===== src/rtl/uart_tx_fifo.sv =====
`default_nettype none
// ============================================================================
//  Module   : uart_tx_fifo
//  Brief    : Byte FIFO draining into a UART transmitter via latch/busy handshake
//  Revision : 1.0 - initial release
// ============================================================================
module uart_tx_fifo #(
    parameter int DEPTH        = 16,
    parameter int ADDR_W       = 4,
    parameter int BUSY_TIMEOUT = 4
) (
    input  logic              clk,
    input  logic              rst,
    input  logic [7:0]        wr_data,
    input  logic              wr_en,
    output logic              full,
    output logic              empty,
    output logic [ADDR_W:0]   count,
    output logic              overflow,
    input  logic              clear_overflow,
    output logic [7:0]        tx_data,
    output logic              tx_latch,
    input  logic              tx_busy
);

    localparam int                 c_tmo_w    = (BUSY_TIMEOUT > 1) ? $clog2(BUSY_TIMEOUT) : 1;
    localparam logic [ADDR_W:0]    c_depth    = (ADDR_W+1)'(DEPTH);
    localparam logic [c_tmo_w-1:0] c_tmo_last = c_tmo_w'(BUSY_TIMEOUT - 1);

    typedef enum logic [1:0] {
        S_IDLE      = 2'd0,
        S_WAIT_BUSY = 2'd1,
        S_WAIT_DONE = 2'd2
    } state_t;

    logic [7:0]         r_mem [DEPTH];
    logic [ADDR_W-1:0]  r_wr_ptr;
    logic [ADDR_W-1:0]  r_rd_ptr;
    logic [ADDR_W:0]    r_count;
    logic               r_overflow;
    state_t             r_state;
    logic [c_tmo_w-1:0] r_tmo;
    logic [7:0]         r_tx_data;
    logic               r_tx_latch;

    logic               w_push;
    logic               w_drop;
    logic               w_pop;

    assign full     = (r_count == c_depth);
    assign empty    = (r_count == '0);
    assign count    = r_count;
    assign overflow = r_overflow;
    assign tx_data  = r_tx_data;
    assign tx_latch = r_tx_latch;

    assign w_push = wr_en && !full;
    assign w_drop = wr_en && full;
    // Pop only from IDLE on registered empty, so an empty FIFO is never read.
    assign w_pop  = (r_state == S_IDLE) && !empty && !tx_busy;

    always_ff @(posedge clk) begin
        if (!rst && w_push) begin
            r_mem[r_wr_ptr] <= wr_data;
        end
    end

    always_ff @(posedge clk) begin
        if (rst) begin
            r_wr_ptr   <= '0;
            r_rd_ptr   <= '0;
            r_count    <= '0;
            r_overflow <= 1'b0;
        end else begin
            if (w_push) begin
                r_wr_ptr <= r_wr_ptr + ADDR_W'(1);
            end
            if (w_pop) begin
                r_rd_ptr <= r_rd_ptr + ADDR_W'(1);
            end
            case ({w_push, w_pop})
                2'b10:   r_count <= r_count + (ADDR_W+1)'(1);
                2'b01:   r_count <= r_count - (ADDR_W+1)'(1);
                default: r_count <= r_count;
            endcase
            // A dropped push outranks a simultaneous clear.
            if (w_drop) begin
                r_overflow <= 1'b1;
            end else if (clear_overflow) begin
                r_overflow <= 1'b0;
            end
        end
    end

    always_ff @(posedge clk) begin
        if (rst) begin
            r_state    <= S_IDLE;
            r_tmo      <= '0;
            r_tx_data  <= 8'h00;
            r_tx_latch <= 1'b0;
        end else begin
            r_tx_latch <= 1'b0;
            case (r_state)
                S_IDLE: begin
                    if (w_pop) begin
                        r_tx_data  <= r_mem[r_rd_ptr];
                        r_tx_latch <= 1'b1;
                        r_tmo      <= '0;
                        r_state    <= S_WAIT_BUSY;
                    end
                end
                S_WAIT_BUSY: begin
                    // If busy never rises the latch is treated as lost; no resend.
                    if (tx_busy) begin
                        r_state <= S_WAIT_DONE;
                    end else if (r_tmo == c_tmo_last) begin
                        r_state <= S_IDLE;
                    end else begin
                        r_tmo <= r_tmo + c_tmo_w'(1);
                    end
                end
                S_WAIT_DONE: begin
                    if (!tx_busy) begin
                        r_state <= S_IDLE;
                    end
                end
                default: r_state <= S_IDLE;
            endcase
        end
    end

endmodule
`default_nettype wire


===== config.mk =====
export PLATFORM = ihp-sg13g2
export DESIGN_NAME = uart_tx_fifo
export DESIGN_NICKNAME = d
export VERILOG_FILES = /design/src/rtl/uart_tx_fifo.sv
export SDC_FILE = /design/constraint.sdc
export NUM_CORES = 1
export LEC_CHECK = 0
export BUFFER_PORTS_ARGS = -buffer_cell sg13g2_buf_2
export CORE_ASPECT_RATIO = 0.9
export CORE_MARGIN = 20
export CORE_UTILIZATION = 45
export DETAILED_ROUTE_END_ITERATION = 10
export RECOVER_POWER = 100
export SYNTH_ARGS = -nofsm -noshare
export SYNTH_HDL_FRONTEND = slang
export SYNTH_SLANG_ARGS = --single-unit

===== constraint.sdc =====
create_clock -name clk -period 1.4 [get_ports clk]
set_input_delay 0.07 -clock clk [delete_from_list [all_inputs] [get_ports clk]]
set_output_delay 0.07 -clock clk [all_outputs]
set_load 0.01 [all_outputs]

==> impl_metrics.env, run 1 <==
export IMPL_status="finished, violations left"
export IMPL_violations="max-fanout violations"
export IMPL_clockBufferDepth=3
export IMPL_syn_inst=512
export IMPL_initial_core_util=0.464
export IMPL_layout_commonest_cell="tiehi"
export IMPL_ys_warn_count=1
export IMPL_holdWs_ns=0.0305
export IMPL_clk_pin_slew_ns=0.03
export IMPL_switching_share=0.184
export IMPL_hold_start="wr_en"
export IMPL_stdcell_area_mm2=0.0166
export IMPL_power_leakage_nw=878
export IMPL_power_switching_w=0.00248
export IMPL_portBuffers=29
export IMPL_min_path_type="in2reg"
export IMPL_rsz0062_at_grt="no"
export IMPL_slew_headroom=0.811
export IMPL_ioPinCount=30
export IMPL_drt_iter0_drc=189
export IMPL_final_util=0.576
export IMPL_antenna_left=0
export IMPL_cts_tree="done"
export IMPL_top_usage_layer="Metal2"
export IMPL_final_max_slew_viol_count=0
export IMPL_start_kind="flop"
export IMPL_rows=42
export IMPL_powerDensity_mw_per_mm2=815
export IMPL_fmax_mhz=764
export IMPL_yosys_register_bits=155
export IMPL_ys_types=39
export IMPL_fin_crit_sh=0.935
export IMPL_synth_avg_cell_area_um2=26.1
export IMPL_diodes=0
export IMPL_grt_pass1_vias=4986
export IMPL_seq_power_share=0.507
export IMPL_final_hold_viol_count=0
export IMPL_synth_area_mm2=0.0134
export IMPL_power_frac_clock=0.363
export IMPL_dieWidth_um=222
export IMPL_detailroute_via_count=4502
export IMPL_drive_gt1_frac=0.134
export IMPL_final_cell_mix="155 x tiehi, 154 x dfrbpq_1, 130 x mux2_1, 73 x buf_1, 41 x buf_8"
export IMPL_synth_area_top_cells="dfrbpq_1 57%, mux2_1 18%, mux4_1 11%"
export IMPL_grt_start_max_net_pins=17
export IMPL_syn2layout_area_growth_pct=24.1
export IMPL_comb_power_share=0.130
export IMPL_clockRootBuffer="buf_8"
export IMPL_yosysSeqAreaShare=0.568
export IMPL_finClkSkew_ns=0.00820
export IMPL_rr_startpoint="r_rd_ptr[1]"
export IMPL_design_die_area_mm2=0.0451
export IMPL_power_w=0.0135
export IMPL_insertion_delay_ns=0.37
export IMPL_grtUsagemetal4=0
export IMPL_hpwl_um=16400
export IMPL_viasPerCell=5.74
export IMPL_min_period_ns=1.31
export IMPL_htree_levels=5
export IMPL_grt_pass1_wl_um=35000
export IMPL_fillers=1445
export IMPL_drv_fanout=1
export IMPL_core_area_mm2=0.0288
export IMPL_fp_dieH_um=204
export IMPL_drtPass1Iterations=4
export IMPL_place_congestion=0.468
export IMPL_gr_usage_metal2=0.160
export IMPL_yosys_area_top_type="dfrbpq_1"
export IMPL_p_int_w=0.0110
export IMPL_globalRouteTotalUtil=0.0685
export IMPL_reg2reg_slack_ns=0.09
export IMPL_tritoncts_num_buffers=49
export IMPL_wl_per_cell_um=29.0
export IMPL_cap_violations=0
export IMPL_setup_viol=0
export IMPL_cts_sinks=155
export IMPL_placed_cell_area_mm2=0.0147
export IMPL_tap_cells=0
export IMPL_gr_total_overflow=0
export IMPL_grt_metal3_usage=0.118
export IMPL_cp_startpoint="r_rd_ptr[1]"
export IMPL_worstPathMaxFanout=8
export IMPL_antenna_found_initial=0
export IMPL_required_ns=1.65
export IMPL_yosysTopAreaCellShare=0.568
export IMPL_ir_worst_vdd_mv=24.0
export IMPL_worst_pin_slew_ns=0.474
export IMPL_wirelength_um=22800
export IMPL_finish_net_count=794
export IMPL_arrival_ns=1.55
export IMPL_setup_tns_final_ns=0
export IMPL_drc_errors=0
export IMPL_critPathKind="reg2reg"
export IMPL_end_kind="flop"
-- power groups by stage --
stage          Clock, W  Combinational [W]  Sequential (W)
2_1_floorplan         0            0.00135         0.00687
3_3_place_gp          0            0.00172         0.00689
3_5_place_dp          0            0.00175         0.00691
4_1_cts         0.00496            0.00178         0.00686
5_1_grt         0.00516            0.00190         0.00690
6_report        0.00491            0.00175         0.00686
-- cell type report --
type	instances	area, um2	share of cell area
clock buffers	49	1500	0.0907
clock inverters	5	27.2	0.00164
inverters	8	45.4	0.00273
multi-input cells	289	5100	0.307
flip-flops and latches	155	7600	0.458
tie cells	155	1120	0.0678
repair buffers	123	1200	0.0721
-- worst paths after layout --
path / to / cells past startpoint
worst max-delay path: tx_data[5] / 6
worst min-delay path: overflow / 4
worst max register to register: tx_data[5] / 6
worst min register to register: tx_data[3] / 2
-- cells in the mapped netlist --
library cell	n
or4_2	1
a21oi_2	2
buf_2	10
and2_1	1
nand3b_1	3
mux4_1	40
dfrbpq_1	155
nor2_2	1
nand4_1	5
a21o_1	2
nand2_1	23
xor2_1	7
tiehi	1
inv_1	7
buf_1	31
nor2b_1	2
nor2_1	23
nor3_2	1
a21oi_1	13
nor3_1	9
nor4_2	1
nor2b_2	1
nand3_1	4
nand2_2	1
o21ai_1	1
a22oi_1	2
buf_4	9
or3_1	1
xnor2_1	3
inv_2	1
mux2_2	2
nand2b_1	1
and3_1	2
and4_1	1
mux2_1	130
and4_2	1
a221oi_1	2
buf_8	9
nor4_1	3
-- routing by layer --
metal	vias to the layer above	routed length, um
Metal1	2397	-
Metal2	2053	11900
Metal3	52	10700
Metal4	0	217
Metal5	-	0
-- state kept, by name (all words and copies together), names as in the netlist, 2 cells and up --
signal,flops
r_mem,128
tx_data,8
count,5
r_rd_ptr,4
r_wr_ptr,4
r_state,2
r_tmo,2
-- critical path, cell delays in order, from the launching register on --
cell	delay (ns)
dfrbpq_1	0.20
buf_8	0.12
buf_2	0.21
mux4_1	0.31
mux4_1	0.22
nand2_1	0.06
a21oi_1	0.06
-- through the flow --
| step | std cells | setup WS (ns) |
|---|---|---|
| 3_3_place_gp | 709 | -0.439 |
| 6_report | 784 | 0.0907 |
| 5_1_grt | 784 | 0.00261 |
| 4_1_cts | 779 | 0.00528 |
| 3_5_place_dp | 709 | -0.460 |
| 2_1_floorplan | 666 | 0.134 |
-- cells by family (layout without fill, tap and decap cells) --
family,count (synthesis),in the layout,synth area share
AO/OA/AOI/OAI,22,22,0.0174
XOR/XNOR,10,10,0.0109
buffers and inverters,67,185,0.0526
flip-flops,155,155,0.568
multiplexers,172,172,0.293
other,1,155,0.000543
AND/OR/NAND/NOR,85,85,0.0577
-- timing repair --
| item | 4_1_cts | 5_1_grt |
|---|---|---|
| hold buffers | 11 | 0 |
| setup endpoints to repair | 80 | 87 |
| setup buffers | 5 | 5 |
| resized for setup | 6 | 7 |
| endpoints found under the hold margin | 28 | 0 |
| pin swaps | 4 | 4 |
Note: power is estimated with default switching activity, not from simulation.
==> inputs of run 2 (changes only) <==
--- a/config.mk
+++ b/config.mk
@@ -7,7 +7,6 @@
 export LEC_CHECK = 0
 export BUFFER_PORTS_ARGS = -buffer_cell sg13g2_buf_2
 export CORE_ASPECT_RATIO = 0.9
-export CORE_MARGIN = 20
 export CORE_UTILIZATION = 45
 export DETAILED_ROUTE_END_ITERATION = 10
 export RECOVER_POWER = 100
==> run 2 against run 1 <==
- the flow finishes with violations (max-fanout violations, negative setup slack)
- fmax is 7.4% lower
- die area is 4.7% lower
- critical path type unchanged
- via count is 3.2% higher
==> impl_metrics.env, run 2 (synthesis gave the netlist of run 1 again) <==
export IMPL_status="finished, violations left"
export IMPL_violations="max-fanout violations, negative setup slack"
export IMPL_clk_pin_slew_ns=0.03
export IMPL_cts_tree="done"
export IMPL_wl_per_cell_um=29.9
export IMPL_insertion_delay_ns=0.37
export IMPL_antenna_left=0
export IMPL_fin_ws_ns=-0.0134
export IMPL_slew_headroom=0.793
export IMPL_design_die_area_mm2=0.0430
export IMPL_crit_family="buffers and inverters"
export IMPL_clockBufferDepth=3
export IMPL_htree_levels=5
export IMPL_place_congestion=0.463
export IMPL_start_kind="flop"
export IMPL_min_period_ns=1.41
export IMPL_core_area_mm2=0.0288
export IMPL_finClkSkew_ns=0.00641
export IMPL_ir_worst_vdd_mv=8.86
export IMPL_dieWidth_um=217
export IMPL_place_ws_ns=-0.435
export IMPL_path_cells="buf_1 -> buf_2 -> buf_4 -> nand4_1 -> nor3_2 -> buf_2 -> mux2_1"
export IMPL_grt_pass1_wl_um=36300
export IMPL_cts_sinks=155
export IMPL_final_hold_viol_count=0
export IMPL_globalRouteTotalUtil=0.0751
export IMPL_hpwl_um=16500
export IMPL_cap_violations=0
export IMPL_fillers=1402
export IMPL_fmax_mhz=708
export IMPL_tap_cells=0
export IMPL_powerDensity_mw_per_mm2=806
export IMPL_required_ns=1.65
export IMPL_cp_slowest_cell="nor3_2"
export IMPL_arrival_ns=1.66
export IMPL_rsz0062_at_grt="yes"
export IMPL_setup_viol=3
export IMPL_drv_fanout=1
export IMPL_grt_start_max_net_pins=17
export IMPL_gr_total_overflow=0
export IMPL_crit_top_cell="buf_2"
export IMPL_drt_iter0_drc=244
export IMPL_clockRootBuffer="buf_8"
export IMPL_grt_pass1_vias=4974
export IMPL_top_register="r_mem"
export IMPL_tritoncts_num_buffers=49
export IMPL_worstPathMaxFanout=7
export IMPL_drtPass1Iterations=4
export IMPL_ioPinCount=30
export IMPL_viasPerCell=5.85
export IMPL_detailroute_via_count=4644
export IMPL_holdWs_ns=0.0305
export IMPL_finish_net_count=804
export IMPL_worst_pin_slew_ns=0.519
export IMPL_fp_dieH_um=199
export IMPL_drive_gt1_frac=0.159
export IMPL_setup_tns_final_ns=-0.0332
export IMPL_largest_reg_flops=128
export IMPL_end_kind="flop"
export IMPL_wirelength_um=23800
export IMPL_final_max_slew_viol_count=0
export IMPL_cp_num_buf_inv=4
export IMPL_initial_core_util=0.464
export IMPL_layout_commonest_cell="tiehi"
export IMPL_syn2layout_area_growth_pct=26.1
export IMPL_power_leakage_nw=871
export IMPL_fin_crit_sh=1.01
export IMPL_portBuffers=29
export IMPL_rows=42
export IMPL_min_path_type="in2reg"
export IMPL_diodes=0
export IMPL_critPathMaxStageDelay_ns=0.21
export IMPL_antenna_found_initial=0
export IMPL_final_cell_mix="155 x tiehi, 151 x dfrbpq_1, 130 x mux2_1, 66 x buf_1, 49 x buf_8"
export IMPL_drc_errors=0
export IMPL_critPathKind="reg2reg"
run 2: cell types whose count changed in the layout (fill, tap and decap cells not counted), sizes merged:
cell / change
buf: +10
run 2: path summary, 6_finish.rpt:
| check | from | to | slack, ns | cells after the start |
|---|---|---|---|---|
| worst max-delay path | r_wr_ptr[0] | r_mem[7][6] | -0.01 | 7 |
| worst min-delay path | wr_en | overflow | 0.03 | 4 |
| worst max register to register | r_wr_ptr[0] | r_mem[7][6] | -0.01 | 7 |
| worst min register to register | tx_data[5] | tx_data[5] | 0.30 | 2 |
run 2: worst min-delay path, cell delays in order:
cell and delay [ns]:
buf_2 0.07, buf_1 0.11, a22oi_1 0.08, nor2_1 0.04
run 2: where the power goes:
group	internal [W]	switching [W]	total (W)
combinational	0.00101	0.000797	0.00181
sequential	0.00668	0.000193	0.00687
clock	0.00340	0.00152	0.00491
run 2: metrics by stage:
| step | total power, W | util | cell area (um2) | cells |
|---|---|---|---|---|
| after CTS | 0.0136 | 0.581 | 16700 | 786 |
| after detailed placement | 0.00868 | 0.514 | 14800 | 709 |
| after floorplan | 0.00821 | - | 14500 | 666 |
| after global routing | 0.0141 | 0.585 | 16900 | 794 |
| after global placement | 0.00865 | 0.514 | 14800 | 709 |
| final | 0.0136 | 0.585 | 16900 | 794 |
run 2: timing repair:
item | 4_1_cts | 5_1_grt
pin swaps | 5 | 7
hold buffers | 11 | 0
gates cloned | 0 | 0
gates resized for setup | 10 | 16
endpoints found under the setup margin | 74 | 93
endpoints found under the hold margin | 30 | 0
setup buffers | 12 | 9
run 2: metal layers:
metal	up-vias	track usage	wire (um)
Metal1	2416	-	-
Metal3	118	0.123	10700
Metal5	-	0	91
Metal4	6	0.00228	694
Metal2	2104	0.182	12300
run 2: layout make-up:
class	count	area, um2	area share
sequential	155	7600	0.451
multi-input combinational	289	5100	0.303
clock buffer	49	1500	0.0892
timing repair buffer	133	1460	0.0865
tie	155	1120	0.0667
inverter	8	45.4	0.00269
clock inverter	5	27.2	0.00161
==> inputs of run 3 (changes only) <==
--- a/config.mk
+++ b/config.mk
@@ -9,6 +9,7 @@
 export CORE_ASPECT_RATIO = 0.9
 export CORE_UTILIZATION = 45
 export DETAILED_ROUTE_END_ITERATION = 10
+export PLACE_DENSITY = 0.66
 export RECOVER_POWER = 100
 export SYNTH_ARGS = -nofsm -noshare
 export SYNTH_HDL_FRONTEND = slang
==> constraint.sdc (replaced) <==
create_clock -name clk -period 1.2 [get_ports clk]
set_input_delay 0.06 -clock clk [delete_from_list [all_inputs] [get_ports clk]]
set_output_delay 0.06 -clock clk [all_outputs]
set_load 0.01 [all_outputs]
==> run 3 against run 2 <==
- the run still ends with max-fanout violations, negative setup slack unresolved
- register-to-register slack hardly changed
- flip-flop and latch count unchanged
- global-route usage fell by 0.15 points
- power grew 18%
- clock skew is 0.0028 ns lower
- sequential share of layout area is 1.1 points lower
- critical path type unchanged
- final cell count is 1.6% higher
- first-iteration DRC count down 14%
- die area stayed put
- hold slack gained 0.039 ns
==> impl_metrics.env, run 3 (synthesis gave the netlist of run 1 again) <==
export IMPL_status="finished, violations left"
export IMPL_violations="max-fanout violations, negative setup slack"
export IMPL_diodes=0
export IMPL_wirelength_um=23500
export IMPL_fin_crit_sh=1.02
export IMPL_globalRouteTotalUtil=0.0737
export IMPL_hpwl_um=16800
export IMPL_stdcell_area_mm2=0.0173
export IMPL_start_kind="flop"
export IMPL_initial_core_util=0.464
export IMPL_cap_violations=0
export IMPL_grt_start_max_net_pins=17
export IMPL_antenna_left=0
export IMPL_cts_sinks=155
export IMPL_rsz0062_at_grt="yes"
export IMPL_drtPass1Iterations=4
export IMPL_placed_cell_area_mm2=0.0151
export IMPL_grtUsagemetal4=0
export IMPL_min_path_cells=3
export IMPL_grt_pass1_vias=4948
export IMPL_reg2reg_slack_ns=-0.02
export IMPL_fillers=1370
export IMPL_setup_tns_final_ns=-0.143
export IMPL_hold_start="wr_data[3]"
export IMPL_critPathKind="reg2reg"
export IMPL_fin_ws_ns=-0.0227
export IMPL_hold_path_end="r_mem[13][3]"
export IMPL_finish_net_count=816
export IMPL_final_max_slew_viol_count=0
export IMPL_cts_tree="done"
export IMPL_final_cell_mix="155 x tiehi, 151 x dfrbpq_1, 130 x mux2_1, 65 x buf_1, 62 x buf_8"
export IMPL_arrival_ns=1.47
export IMPL_rows=42
export IMPL_slew_headroom=0.885
export IMPL_insertion_delay_ns=0.37
export IMPL_portBuffers=29
export IMPL_drv_fanout=1
export IMPL_required_ns=1.45
export IMPL_reg2reg_depth=7
export IMPL_layout_commonest_cell="tiehi"
export IMPL_powerDensity_mw_per_mm2=929
export IMPL_tap_cells=0
export IMPL_viasPerCell=5.67
export IMPL_final_hold_viol_count=0
export IMPL_end_kind="flop"
export IMPL_syn2layout_area_growth_pct=29.2
export IMPL_core_area_mm2=0.0288
export IMPL_detailroute_via_count=4575
export IMPL_min_path_type="in2reg"
export IMPL_worst_pin_slew_ns=0.288
export IMPL_layout_cells_non_filler=807
export IMPL_drc_errors=0
export IMPL_ir_worst_vdd_mv=9.24
export IMPL_power_leakage_nw=861
export IMPL_gr_total_overflow=0
export IMPL_worstReg2RegEnd="r_mem[14][1]"
export IMPL_placedCellCount=723
export IMPL_top_register="r_mem"
export IMPL_grt_metal3_usage=0.126
export IMPL_htree_levels=5
export IMPL_design_die_area_mm2=0.0430
export IMPL_final_util=0.600
export IMPL_clockRootBuffer="buf_8"
export IMPL_worstPathMaxFanout=5
export IMPL_clk_pin_slew_ns=0.03
export IMPL_ioPinCount=30
export IMPL_drive_gt1_frac=0.181
export IMPL_dieWidth_um=217
export IMPL_min_period_ns=1.22
export IMPL_finClkSkew_ns=0.00360
export IMPL_top_usage_layer="Metal2"
export IMPL_place_congestion=0.464
export IMPL_clockBufferDepth=3
export IMPL_holdWs_ns=0.0694
export IMPL_rr_startpoint="count[2]"
export IMPL_antenna_found_initial=0
export IMPL_tritoncts_num_buffers=49
export IMPL_drt_iter0_drc=210
export IMPL_grt_pass1_wl_um=35600
export IMPL_wl_per_cell_um=29.2
export IMPL_fmax_mhz=818
export IMPL_largest_reg_flops=128
export IMPL_setup_viol=16
export IMPL_fp_dieH_um=199
export IMPL_gr_usage_metal2=0.174
[run 3: cell types whose count changed in the layout (fill, tap and decap cells not counted), moves of 2 or more]
| cell | before | now |
|---|---|---|
| buf_4 | 11 | 7 |
| nor2_2 | 3 | 6 |
| nor3_1 | 7 | 5 |
| buf_2 | 29 | 31 |
| nor3_2 | 3 | 5 |
| nor2_1 | 21 | 18 |
| buf_8 | 49 | 62 |
| buf_16 | 16 | 18 |
[run 3: worst max path at each step]
| stage | start | endpoint | slack, ns | cells past startpoint |
|---|---|---|---|---|
| after CTS | count[3] | full | -0.02 | 6 |
| after floorplan | count[2] | r_mem[8][0] | -0.04 | 8 |
| final | count[2] | r_mem[14][1] | -0.02 | 7 |
| after global placement | count[3] | r_mem[6][5] | -0.02 | 6 |
| after global routing | count[2] | full | -0.1 | 6 |
| after detailed placement | count[2] | r_mem[6][7] | -0.03 | 6 |
[run 3: area by class of cell]
type | instances | area, um2 | share of cell area
Sequential cell | 155 | 7600 | 0.440
Tie cell | 155 | 1120 | 0.0651
Clock inverter | 5 | 27.2 | 0.00158
Timing Repair Buffer | 145 | 1820 | 0.105
Clock buffer | 50 | 1510 | 0.0875
Inverter | 8 | 58.1 | 0.00336
Multi-Input combinational cell | 289 | 5140 | 0.297
[run 3: worst max-delay path: stages, from the launching register on]
cell and delay (ns):
dfrbpq_2 0.19, nor4_2 0.05, a21oi_2 0.12, nand4_1 0.14, buf_1 0.14, nor3_2 0.15
buf_2 0.15, mux2_1 0.17
[run 3: report_power, final]
part | switching, W | internal [W] | total (W)
clock network | 0.00176 | 0.00397 | 0.00573
registers | 0.000203 | 0.00779 | 0.00800
logic | 0.000991 | 0.00132 | 0.00231
total | 0.00296 | 0.0131 | 0.0160
[run 3: per-layer routing]
metal	wire length [um]	up-vias
Metal1	-	2453
Metal3	11100	53
Metal4	286	0
Metal2	12100	2069
Metal5	0	-
[run 3: per-stage QoR]
stage               worst slack [ns]  total power [W]
floorplan                    -0.0441          0.00959
global placement             -0.0210           0.0101
detailed placement           -0.0302           0.0102
CTS                          -0.0197           0.0160
global route                 -0.0956           0.0166
finish                       -0.0227           0.0160
[run 3: timing repair]
action / CTS / global route
hold buffers: 12 / 0
setup endpoints to repair: 58 / 141
gates resized for setup: 12 / 31
pin swaps: 2 / 14
setup buffers: 5 / 13
endpoints found under the hold margin: 24 / 0
